File: config.mk
export PLATFORM = asap7
export DESIGN_NAME = tsi_mem_responder
export DESIGN_NICKNAME = d
export VERILOG_FILES = /design/src/rtl/tsi_pkg.sv /design/src/rtl/tsi_mem_responder.sv
export SDC_FILE = /design/constraint.sdc
export NUM_CORES = 1
export LEC_CHECK = 0
export BUFFER_PORTS_ARGS = -buffer_cell BUFx2_ASAP7_75t_R
export CAP_MARGIN = 20
export CORE_MARGIN = 0.5
export CORE_UTILIZATION = 59
export CORNER = BC
export CTS_BUF_LIST = BUFx4_ASAP7_75t_R BUFx8_ASAP7_75t_R BUFx16f_ASAP7_75t_R
export DETAILED_ROUTE_END_ITERATION = 6
export GPL_TIMING_DRIVEN = 0
export PLACE_DENSITY = 0.83
export SLEW_MARGIN = 20
export SYNTH_ARGS = -nofsm -noshare
export SYNTH_HDL_FRONTEND = slang
export SYNTH_SLANG_ARGS = --single-unit
File: constraint.sdc
# times in ps, capacitances in fF
create_clock -name clock -period 326 [get_ports clock]
set_clock_uncertainty 10 [all_clocks]
set_input_delay 16.3 -clock clock [delete_from_list [all_inputs] [get_ports clock]]
set_output_delay 16.3 -clock clock [all_outputs]
set_load 1 [all_outputs]
File: src/rtl/tsi_pkg.sv
// Shared definitions for the TSI memory responder: command encodings and FSM states.
package tsi_pkg;

  localparam int TSI_WORD_BITS = 32;

  localparam logic [TSI_WORD_BITS-1:0] TSI_CMD_READ  = 32'd0;
  localparam logic [TSI_WORD_BITS-1:0] TSI_CMD_WRITE = 32'd1;

  typedef enum logic [3:0] {
    S_CMD     = 4'd0,
    S_ADDR_LO = 4'd1,
    S_ADDR_HI = 4'd2,
    S_LEN_LO  = 4'd3,
    S_LEN_HI  = 4'd4,
    S_WDATA   = 4'd5,
    S_WREQ    = 4'd6,
    S_RREQ    = 4'd7,
    S_RRESP   = 4'd8,
    S_RSEND   = 4'd9
  } tsi_state_e;

endpackage

File: src/rtl/tsi_mem_responder.sv
// Parses host TSI packets (cmd, 64-bit address, 64-bit length, data) and turns
// them into one memory request per word, streaming read data back to the host.
module tsi_mem_responder
  import tsi_pkg::*;
#(
  parameter int ADDR_BITS      = 64,
  parameter bit ERR_ON_BAD_CMD = 1'b1
) (
  input  logic                     clock,
  input  logic                     reset,
  input  logic                     tsi_in_valid,
  output logic                     tsi_in_ready,
  input  logic [TSI_WORD_BITS-1:0] tsi_in_bits,
  output logic                     tsi_out_valid,
  input  logic                     tsi_out_ready,
  output logic [TSI_WORD_BITS-1:0] tsi_out_bits,
  output logic                     mem_req_valid,
  input  logic                     mem_req_ready,
  output logic                     mem_req_wen,
  output logic [ADDR_BITS-1:0]     mem_req_addr,
  output logic [TSI_WORD_BITS-1:0] mem_req_wdata,
  input  logic                     mem_resp_valid,
  output logic                     mem_resp_ready,
  input  logic [TSI_WORD_BITS-1:0] mem_resp_rdata,
  output logic                     busy,
  output logic                     bad_cmd
);

  tsi_state_e               state_r;
  logic                     is_write_r;
  logic [ADDR_BITS-1:0]     addr_r;
  logic [63:0]              count_r;
  logic [TSI_WORD_BITS-1:0] wdata_r;
  logic [TSI_WORD_BITS-1:0] rdata_r;
  logic                     bad_cmd_r;

  logic                     in_fire_s;
  logic                     req_fire_s;
  logic                     resp_fire_s;
  logic                     out_fire_s;
  logic [63:0]              addr_ext_s;
  logic [ADDR_BITS-1:0]     addr_lo_load_s;
  logic [ADDR_BITS-1:0]     addr_hi_load_s;
  logic [ADDR_BITS-1:0]     addr_next_s;

  assign in_fire_s   = tsi_in_valid & tsi_in_ready;
  assign req_fire_s  = mem_req_valid & mem_req_ready;
  assign resp_fire_s = mem_resp_valid & mem_resp_ready;
  assign out_fire_s  = tsi_out_valid & tsi_out_ready;

  // The low address word clears the upper half, so the high word can simply be OR-ed in.
  assign addr_ext_s     = 64'(addr_r);
  assign addr_lo_load_s = ADDR_BITS'({32'd0, tsi_in_bits});
  assign addr_hi_load_s = ADDR_BITS'({tsi_in_bits, 32'd0} | addr_ext_s);
  assign addr_next_s    = addr_r + ADDR_BITS'(3'd4);

  // Every output is a decode of the state register or a plain register.
  assign tsi_in_ready   = (state_r == S_CMD)    || (state_r == S_ADDR_LO) ||
                          (state_r == S_ADDR_HI) || (state_r == S_LEN_LO)  ||
                          (state_r == S_LEN_HI)  || (state_r == S_WDATA);
  assign mem_req_valid  = (state_r == S_WREQ) || (state_r == S_RREQ);
  assign mem_req_wen    = (state_r == S_WREQ);
  assign mem_req_addr   = addr_r;
  assign mem_req_wdata  = wdata_r;
  assign mem_resp_ready = (state_r == S_RRESP);
  assign tsi_out_valid  = (state_r == S_RSEND);
  assign tsi_out_bits   = rdata_r;
  assign busy           = (state_r != S_CMD);
  assign bad_cmd        = bad_cmd_r;

  // Packet parser and memory sequencer.
  always_ff @(posedge clock) begin
    if (reset) begin
      state_r    <= S_CMD;
      is_write_r <= 1'b0;
      addr_r     <= '0;
      count_r    <= 64'd0;
      wdata_r    <= 32'd0;
      rdata_r    <= 32'd0;
      bad_cmd_r  <= 1'b0;
    end else begin
      case (state_r)
        S_CMD: begin
          if (in_fire_s) begin
            if (tsi_in_bits == TSI_CMD_READ) begin
              is_write_r <= 1'b0;
              state_r    <= S_ADDR_LO;
            end else if (tsi_in_bits == TSI_CMD_WRITE) begin
              is_write_r <= 1'b1;
              state_r    <= S_ADDR_LO;
            end else if (ERR_ON_BAD_CMD) begin
              bad_cmd_r <= 1'b1;
            end
          end
        end
        S_ADDR_LO: begin
          if (in_fire_s) begin
            addr_r  <= addr_lo_load_s;
            state_r <= S_ADDR_HI;
          end
        end
        S_ADDR_HI: begin
          if (in_fire_s) begin
            addr_r  <= addr_hi_load_s;
            state_r <= S_LEN_LO;
          end
        end
        S_LEN_LO: begin
          if (in_fire_s) begin
            count_r <= {32'd0, tsi_in_bits};
            state_r <= S_LEN_HI;
          end
        end
        S_LEN_HI: begin
          if (in_fire_s) begin
            count_r <= {tsi_in_bits, count_r[31:0]};
            state_r <= is_write_r ? S_WDATA : S_RREQ;
          end
        end
        S_WDATA: begin
          if (in_fire_s) begin
            wdata_r <= tsi_in_bits;
            state_r <= S_WREQ;
          end
        end
        S_WREQ: begin
          if (req_fire_s) begin
            addr_r <= addr_next_s;
            if (count_r == 64'd0) begin
              state_r <= S_CMD;
            end else begin
              count_r <= count_r - 64'd1;
              state_r <= S_WDATA;
            end
          end
        end
        S_RREQ: begin
          if (req_fire_s) begin
            state_r <= S_RRESP;
          end
        end
        S_RRESP: begin
          if (resp_fire_s) begin
            rdata_r <= mem_resp_rdata;
            state_r <= S_RSEND;
          end
        end
        S_RSEND: begin
          if (out_fire_s) begin
            addr_r <= addr_next_s;
            if (count_r == 64'd0) begin
              state_r <= S_CMD;
            end else begin
              count_r <= count_r - 64'd1;
              state_r <= S_RREQ;
            end
          end
        end
        default: state_r <= S_CMD;
      endcase
    end
  end

endmodule

==> reports/metrics.yaml, run 1 <==
min-delay-start: "mem_resp_rdata[31]"
cts_tree: "done"
route.vias.total: 21500
core_area_um2: 330
end_kind: "register"
hold_class: "primary input to register"
synth_common_cells: "DFFHQNx1, INVx1, OA211x2, AO21x1, BUFx2"
die_h_um: 19.3
r2r_end: "count_r[31]"
cpLargestDelayFamily: "compound AO/OA/AOI/OAI gates"
critPathMaxFanout: 10
cts_setup_buffers: 0
start_kind: "register"
cts_buffers: 17
cp_common_cell: "BUFx2"
postSynth.asyncResetShare_pct: 0
p_leak_nw: 167
period_minus_slack_ps: 306
yosys_warnings: 1
cp_slowest_cell: "DFFHQNx1"
p_per_area_mw_per_mm2: 27700
grt_pass1_vias: 18900
ant_nets: 0
drcViolationCount: 0
worstPathArrival_ps: 375
fin_crit_sh_pct: 93.8
path_class: "register to register"
synth_seq_area_share_pct: 29.2
clock_path_buffers: 2
start_util_pct: 60.0
grt_max_degree: 20
place_congestion: 0.671
wl_m4_um: 1500
ys_ff_latch: 198
crit_required_ps: 395
synthSimpleGateAreaFrac_pct: 27.8
track_usage_pct: 24.7
synth-compound-area-share_pct: 30.3
multi_input_area_um2: 122
ir_worst_vdd_mv: 12.9
wire_per_inst_um: 3.37
clock.fmax_mhz: 3270
synth_comb_area_leader: "compound AO/OA/AOI/OAI gates"
hpwl_um: 4750
nNetsFinal: 2223
overflow: 0
max_cap_viol_count: 0
clock_latency_ps: 86
min_to: "tsi_out_bits[31]"
regArea_um2: 57.7
ctsResizeCount: 0
synth_most_common_cell: "DFFHQNx1"
yosysTopAreaCell: "DFFHQNx1"
setup_viol: 0
r2r_setup_slack_ps: 20
synthFlopType: "DFFHQNx1"
worstHoldPathCells: 7
port_buffers: 201
area_growth_pct: 25.7
diodes: 0
vias_per_cell: 9.33
die_w_um: 19.3
dieArea_um2: 373
r2r-start: "state_r[2]"
wl_um: 7750
rows: 67
max_slew_margin_pct: 72.7
cts_sinks: 198
root_buffer: "BUFx4"
finalHoldViolations: 0
syn_area_um2: 198
ios: 205
synth_area_leaders: "DFFHQNx1, OA211x2, AO21x1"
max_stage_delay_ps: 45
wirelength_m2_um: 1840
yosys.area_share.adder_pct: 0
grt_first_pass_wirelength_um: 11000
nFillCells: 1509
synthXorXnorAreaFrac_pct: 3.73
rsz0062_at_grt: "no"
whs_ps: 2.74
first_iter_violations: 753
cts_max_level: 4
syn_area_per_cell_um2: 0.123
syn-num-nets: 1680
synth.distinct_cells: 41
syn_inst: 1610
drive_gt1_share_pct: 46.5
clk_pin_slew_worst_paths_ps: 16
totalNegativeSetupSlack_ps: 0
rr_worst_depth: 9
crit_buf_inv: 3
path_cells: "AND2x2 -> NAND2x1 -> OA22x2 -> BUFx2 -> OAI21x1 -> BUFx2 -> AOI211x1 -> AOI221x1 -> BUFx2"
m3_length_um: 3590
run_status: "finished, final reports clean"
tightest_slew_ps: 87.4
firstDrtPassIters: 5
utilization_pct: 75.4
finalMaxSlewViolations: 0
synth_top_area_share_pct: 29.2
## tightest hold or removal path, cell delays in order
cell and delay [ps]:
BUFx2 11, BUFx2 12, BUFx2 12, BUFx2 12, BUFx2 12, OA211x2 21
BUFx2 13
## layer usage
layer | vias to the layer above | share of wire, % | global-route usage, %
M1 | 7045 | - | -
M2 | 10700 | 24 | 45.3
M3 | 2898 | 46 | 49.0
M4 | 751 | 19 | 12.8
M5 | 56 | 9.8 | 14.6
M6 | 4 | 0.59 | 0.158
M7 | - | 0.15 | 0.337
## final cells by class
| type | count | share of cell area (%) |
|---|---|---|
| inverters | 167 | 2.94 |
| repair buffers | 524 | 15.4 |
| multi-input cells | 1107 | 49.2 |
| plain buffers | 138 | 4.26 |
| well taps | 134 | 1.57 |
| clock buffers | 20 | 2.43 |
| flip-flops and latches | 198 | 23.2 |
| clock inverters | 12 | 1.07 |
## flip-flops by register name, indices dropped and copies added (netlist names)
signal,count
tsi_out_bits,32
mem_req_addr,64
bad_cmd,1
is_write_r,1
mem_req_wdata,32
count_r,64
state_r,4
## repair_timing
item | in CTS | in global routing
hold buffers | 318 | 5
endpoints found under the hold margin | 197 | 5
setup endpoints to repair | 0 | 0
## report_power, final
| part | switching [W] | total (W) | internal (W) | leakage (nW) |
|---|---|---|---|---|
| sequential | 0.000235 | 0.00150 | 0.00127 | 32.6 |
| clock | 0.000468 | 0.00106 | 0.000588 | 7.32 |
| combinational | 0.00213 | 0.00434 | 0.00221 | 128 |
## worst max path at each step
stage	from	to	cells after the start	slack, ps
after CTS	state_r[2]	count_r[31]	9	28
after global placement	mem_req_addr[5]	mem_req_addr[43]	8	39
after global routing	state_r[2]	count_r[31]	9	16
after floorplan	count_r[1]	count_r[13]	9	56
after detailed placement	state_r[2]	count_r[30]	8	36
final	state_r[2]	count_r[31]	9	20
## metrics by stage
step | power, W | area [µm²] | instances | setup WS, ps
floorplan | 0.00498 | 198 | 1610 | 56.2
global placement | 0.00554 | 217 | 1945 | 39.1
detailed placement | 0.00558 | 217 | 1945 | 36.3
CTS | 0.00671 | 248 | 2295 | 28.4
global route | 0.00696 | 249 | 2300 | 15.9
finish | 0.00690 | 249 | 2300 | 20.2
## cells by family (layout without fill, tap and decap cells)
logic type / Yosys count / in the layout
AND/OR/NAND/NOR: 566 / 566
AO/OA/AOI/OAI: 495 / 495
buffers and inverters: 305 / 861
flip-flops: 198 / 198
XOR/XNOR: 46 / 46
## cell usage in the layout, fill, tap and decap left out, types with 4 or more instances in the layout
cell type and n:
BUFx2 645, DFFHQNx1 198, INVx1 167, OA211x2 134, AO21x1 122, NAND2x1 101, AND4x1 87, AND3x1 84
OR3x1 58, OR4x1 51, OA21x2 48, NOR2x1 47, AND2x2 43, XNOR2x2 39, AOI21x1 33, AND5x1 33
OAI21x1 32, AOI211x1 25, AOI221x1 24, AO221x1 21, OR5x1 20, BUFx16f 18, OR2x2 16, AO32x1 14
AO22x1 12, BUFx3 11, NAND3x1 11, NOR3x1 10, OA31x2 8, XOR2x2 7, AOI22x1 6, OA22x2 5
OA221x2 5, BUFx6f 4
Note: power is estimated with default switching activity, not from simulation.
==> inputs of run 2 (changes only) <==
--- a/config.mk
+++ b/config.mk
@@ -14,6 +14,7 @@
 export DETAILED_ROUTE_END_ITERATION = 6
 export GPL_TIMING_DRIVEN = 0
 export PLACE_DENSITY = 0.83
+export SETUP_SLACK_MARGIN = 30.0
 export SLEW_MARGIN = 20
 export SYNTH_ARGS = -nofsm -noshare
 export SYNTH_HDL_FRONTEND = slang
==> run 2 against run 1 <==
Final area about the same. Sequential power about the same. Worst setup slack improved by 6.6 ps. Power increased by 0.12%. Die area unchanged. Critical path depth unchanged.
==> reports/metrics.yaml, run 2 (synthesis gave the netlist of run 1 again) <==
run_status: "finished, final reports clean"
wl_m4_um: 1530
period_minus_slack_ps: 299
ir_worst_vdd_mv: 13.0
utilization_pct: 75.4
ios: 205
dieArea_um2: 373
grt_max_degree: 20
totalNegativeSetupSlack_ps: 0
area_growth_pct: 25.8
vias_per_cell: 9.35
start_util_pct: 60.0
nFillCells: 1509
grt_first_pass_wirelength_um: 11000
route.vias.total: 21500
fin_crit_sh_pct: 91.8
combPwrFrac_pct: 63.0
wirelength_m2_um: 1860
startpoint: "count_r[0]"
finalWorstSetupSlack_ps: 26.7
power_frac_seq_pct: 21.8
hold_class: "primary input to register"
start_kind: "register"
diodes: 0
clock_path_buffers: 2
path_class: "register to register"
switching_share_pct: 40.9
clock.fmax_mhz: 3340
cts_tree: "done"
p_leak_nw: 168
max_cap_viol_count: 0
clockPowerShare_pct: 15.2
port_buffers: 201
wl_um: 7790
min-delay-start: "mem_resp_rdata[31]"
pre_cts_slack_ps: 36.3
hpwl_um: 4750
finalMaxSlewViolations: 0
worstPathArrival_ps: 362
setup_viol: 0
overflow: 0
crit_required_ps: 388
r2r-start: "count_r[0]"
end_kind: "register"
drcViolationCount: 0
drive_gt1_share_pct: 46.6
clk_pin_slew_worst_paths_ps: 19
p_int_w: 0.00408
cts_buffers: 17
rsz0062_at_grt: "yes"
tightest_slew_ps: 85.6
p_per_area_mw_per_mm2: 27700
track_usage_pct: 24.8
cts_max_level: 4
layout_commonest_cell: "BUFx2"
ant_nets: 0
core_area_um2: 330
root_buffer: "BUFx4"
firstDrtPassIters: 4
die_h_um: 19.3
critPathMaxFanout: 10
m3_length_um: 3600
fin_total_pwr_w: 0.00691
grt_pass1_vias: 18900
nNetsFinal: 2225
rows: 67
first_iter_violations: 681
place_congestion: 0.671
clock_latency_ps: 85
cts_sinks: 198
die_w_um: 19.3
layout_common_cells: "BUFx2, DFFHQNx1, INVx1"
max_slew_margin_pct: 73.2
finalHoldViolations: 0
wire_per_inst_um: 3.39
p_switching_w: 0.00283
-- run 2: layout make-up --
cell class	instances	area (µm²)	share of cell area [%]
well taps	134	3.91	1.57
clock buffers	20	6.05	2.43
clock inverters	12	2.67	1.07
inverters	167	7.32	2.94
repair buffers	526	38.4	15.4
plain buffers	138	10.6	4.27
multi-input cells	1107	122	49.1
flip-flops and latches	198	57.7	23.2
-- run 2: timing repair --
action | in CTS | in global routing
hold endpoints to repair | 197 | 5
gates resized for setup | 0 | 5
hold buffers | 318 | 5
setup endpoints to repair | 0 | 18
setup buffers | 0 | 2
-- run 2: worst paths after layout --
path / endpoint / slack [ps] / depth (start not counted)
worst max-delay path: count_r[61] / 27 / 9
worst min-delay path: tsi_out_bits[31] / 3 / 7
worst max register to register: count_r[61] / 27 / 9
worst min register to register: bad_cmd / 34 / 1
-- run 2: per-stage QoR --
stage | instances | hold slack (ps) | cell area (µm²)
final | 2302 | 2.57 | 249
after global routing | 2302 | 1.20 | 249
after CTS | 2295 | 0.163 | 248
after detailed placement | 1945 | 26.4 | 217
after global placement | 1945 | 26.2 | 217
after floorplan | 1610 | 14.0 | 198
-- run 2: critical path, cell delays in order (launching register included) --
cell and delay (ps):
DFFHQNx1 39, BUFx3 21, AND5x2 35, AND4x2 37, NAND3x1 9, OR5x1 40
BUFx6f 21, NAND2x2 16, BUFx3 25, OA211x2 24
-- run 2: power by group through the flow --
stage / clock, W / combinational [W] / sequential, W
3_3_place_gp: 0 / 0.00402 / 0.00152
4_1_cts: 0.00103 / 0.00418 / 0.00149
5_1_grt: 0.00107 / 0.00440 / 0.00151
2_1_floorplan: 0 / 0.00349 / 0.00149
3_5_place_dp: 0 / 0.00406 / 0.00152
6_report: 0.00105 / 0.00435 / 0.00151
-- run 2: layer usage --
metal | share of wire (%) | global-route usage [%]
M7 | 0.22 | 0.337
M6 | 0.44 | 0.158
M5 | 9.7 | 14.4
M4 | 20 | 12.7
M3 | 46 | 49.1
M2 | 24 | 45.7
==> inputs of run 3 (changes only) <==
--- a/config.mk
+++ b/config.mk
@@ -8,12 +8,11 @@
 export BUFFER_PORTS_ARGS = -buffer_cell BUFx2_ASAP7_75t_R
 export CAP_MARGIN = 20
 export CORE_MARGIN = 0.5
-export CORE_UTILIZATION = 59
+export CORE_UTILIZATION = 40
 export CORNER = BC
 export CTS_BUF_LIST = BUFx4_ASAP7_75t_R BUFx8_ASAP7_75t_R BUFx16f_ASAP7_75t_R
 export DETAILED_ROUTE_END_ITERATION = 6
 export GPL_TIMING_DRIVEN = 0
-export PLACE_DENSITY = 0.83
 export SETUP_SLACK_MARGIN = 30.0
 export SLEW_MARGIN = 20
 export SYNTH_ARGS = -nofsm -noshare
==> constraint.sdc (replaced) <==
# times in ps, capacitances in fF
create_clock -name clock -period 300 [get_ports clock]
set_clock_uncertainty 10 [all_clocks]
set_input_delay 15 -clock clock [delete_from_list [all_inputs] [get_ports clock]]
set_output_delay 15 -clock clock [all_outputs]
set_load 1 [all_outputs]
==> run 3 against run 2 <==
First-iteration DRC count down 40%. Highest routed layer unchanged. Count of clock-buffer cells in the layout up 2. Largest power group unchanged. Critical path type unchanged. Largest cell class unchanged. Power up 13%.
==> reports/metrics.yaml, run 3 (synthesis gave the netlist of run 1 again) <==
tightest_slew_ps: 71.8
power_frac_seq_pct: 20.7
dieArea_um2: 540
rows: 82
run_status: "finished, final reports clean"
ant_nets: 0
wire_per_inst_um: 3.48
overflow: 0
p_leak_nw: 176
cpLargestDelayFamily: "simple AND/OR/NAND/NOR gates"
drive_gt1_share_pct: 46.8
period_minus_slack_ps: 280
route.vias.total: 20200
fin_total_pwr_w: 0.00783
switching_share_pct: 39.7
nFillCells: 2605
finalWorstSetupSlack_ps: 19.6
start_kind: "register"
first_iter_violations: 406
wirelength_m2_um: 2600
end_kind: "register"
grt_first_pass_wirelength_um: 11000
wl_m4_um: 1250
hpwl_um: 5320
clock_latency_ps: 69
wl_um: 8000
crit_buf_inv: 3
cts_sinks: 198
vias_per_cell: 8.79
path_class: "register to register"
p_int_w: 0.00472
p_per_area_mw_per_mm2: 31200
ios: 205
clock_path_buffers: 2
start_util_pct: 40.3
root_buffer: "BUFx8"
worstPathArrival_ps: 323
cts_max_level: 4
max_stage_delay_ps: 42
crit_required_ps: 343
grt_max_degree: 19
die_h_um: 23.2
area_growth_pct: 26.9
place_inst: 1975
ir_worst_vdd_mv: 12.1
drcViolationCount: 0
pre_cts_slack_ps: 9.17
track_usage_pct: 17.5
placed_area_um2: 217
cp_slowest_cell: "DFFHQNx1"
die_w_um: 23.2
place_congestion: 0.636
firstDrtPassIters: 6
fin_crit_sh_pct: 93.5
rsz0062_at_grt: "yes"
clockPowerShare_pct: 14.4
p_switching_w: 0.00311
combPwrFrac_pct: 64.9
core_area_um2: 491
clk_pin_slew_worst_paths_ps: 13
clock.fmax_mhz: 3570
nNetsFinal: 2195
cp_common_cell: "BUFx6f"
setup_viol: 0
port_buffers: 201
layout_commonest_cell: "BUFx2"
max_cap_viol_count: 0
totalNegativeSetupSlack_ps: 0
path_cells: "BUFx6f -> AND4x1 -> AND4x2 -> NAND3x1 -> OR5x1 -> BUFx6f -> NAND2x2 -> BUFx6f -> OA211x2"
fin_area_um2: 251
diodes: 0
cts_tree: "done"
layout_common_cells: "BUFx2, DFFHQNx1, INVx1"
hold_class: "primary input to register"
final_cells: 2302
finalMaxSlewViolations: 0
m3_length_um: 3800
r2r_setup_slack_ps: 20
max_slew_margin_pct: 77.6
finalHoldViolations: 0
cts_buffers: 17
critPathMaxFanout: 10
grt_pass1_vias: 17200
==> run 3: per-layer routing <==
metal	track usage (%)	vias to the layer above	share of wire (%)
M5	5.22	6	4.2
M2	37.3	11000	33
M7	0.147	-	0.087
M3	34.8	1920	48
M1	-	6989	-
M4	8.02	360	16
M6	0.0119	2	0.012
==> run 3: area by class of cell <==
cell class                 instances  area (µm²)  area share [%]
buffer                           138        11.9            4.74
clock buffer                      22        6.40            2.55
clock inverter                    10        2.35           0.934
inverter                         167        7.33            2.92
multi-input combinational       1107         123            49.0
sequential                       198        57.9            23.0
tap                              164        4.78            1.90
timing repair buffer             496        37.4            14.9
==> run 3: worst paths after layout <==
check / startpoint / endpoint / cells after the start
hold reg to reg: bad_cmd / bad_cmd / 1
hold / removal: tsi_in_bits[9] / count_r[9] / 5
setup reg to reg: count_r[11] / count_r[57] / 9
setup / recovery: count_r[11] / count_r[57] / 9
==> run 3: worst reg2reg max path: cells and delay by family (launching register included) <==
family | cells | stage delay [ps]
DFF | 1 | 42
and+or+nand+nor | 5 | 129
AOI/OAI and AO/OA | 1 | 26
buffers and inverters | 3 | 56
==> run 3: stage by stage <==
stage                     util, %  hold slack, ps
after floorplan                 -            12.7
after global placement       44.2            26.4
after detailed placement     44.2            26.9
after CTS                    50.1          0.0777
after global routing         51.1           0.631
final                        51.1            2.83
==> run 3: power by group through the flow <==
stage          sequential [W]  combinational (W)  clock [W]
6_report              0.00162            0.00508    0.00113
2_1_floorplan         0.00162            0.00380          0
4_1_cts               0.00161            0.00470    0.00112
5_1_grt               0.00163            0.00517    0.00116
3_3_place_gp          0.00166            0.00445          0
3_5_place_dp          0.00166            0.00446          0
==> run 3: what timing repair did <==
item / 4_1_cts / 5_1_grt
hold endpoints to repair: 188 / 4
pin swaps: 7 / 13
gates cloned: 0 / 4
hold buffers: 228 / 4
setup endpoints to repair: 94 / 110
setup buffers: 25 / 34
gates resized for setup: 38 / 35
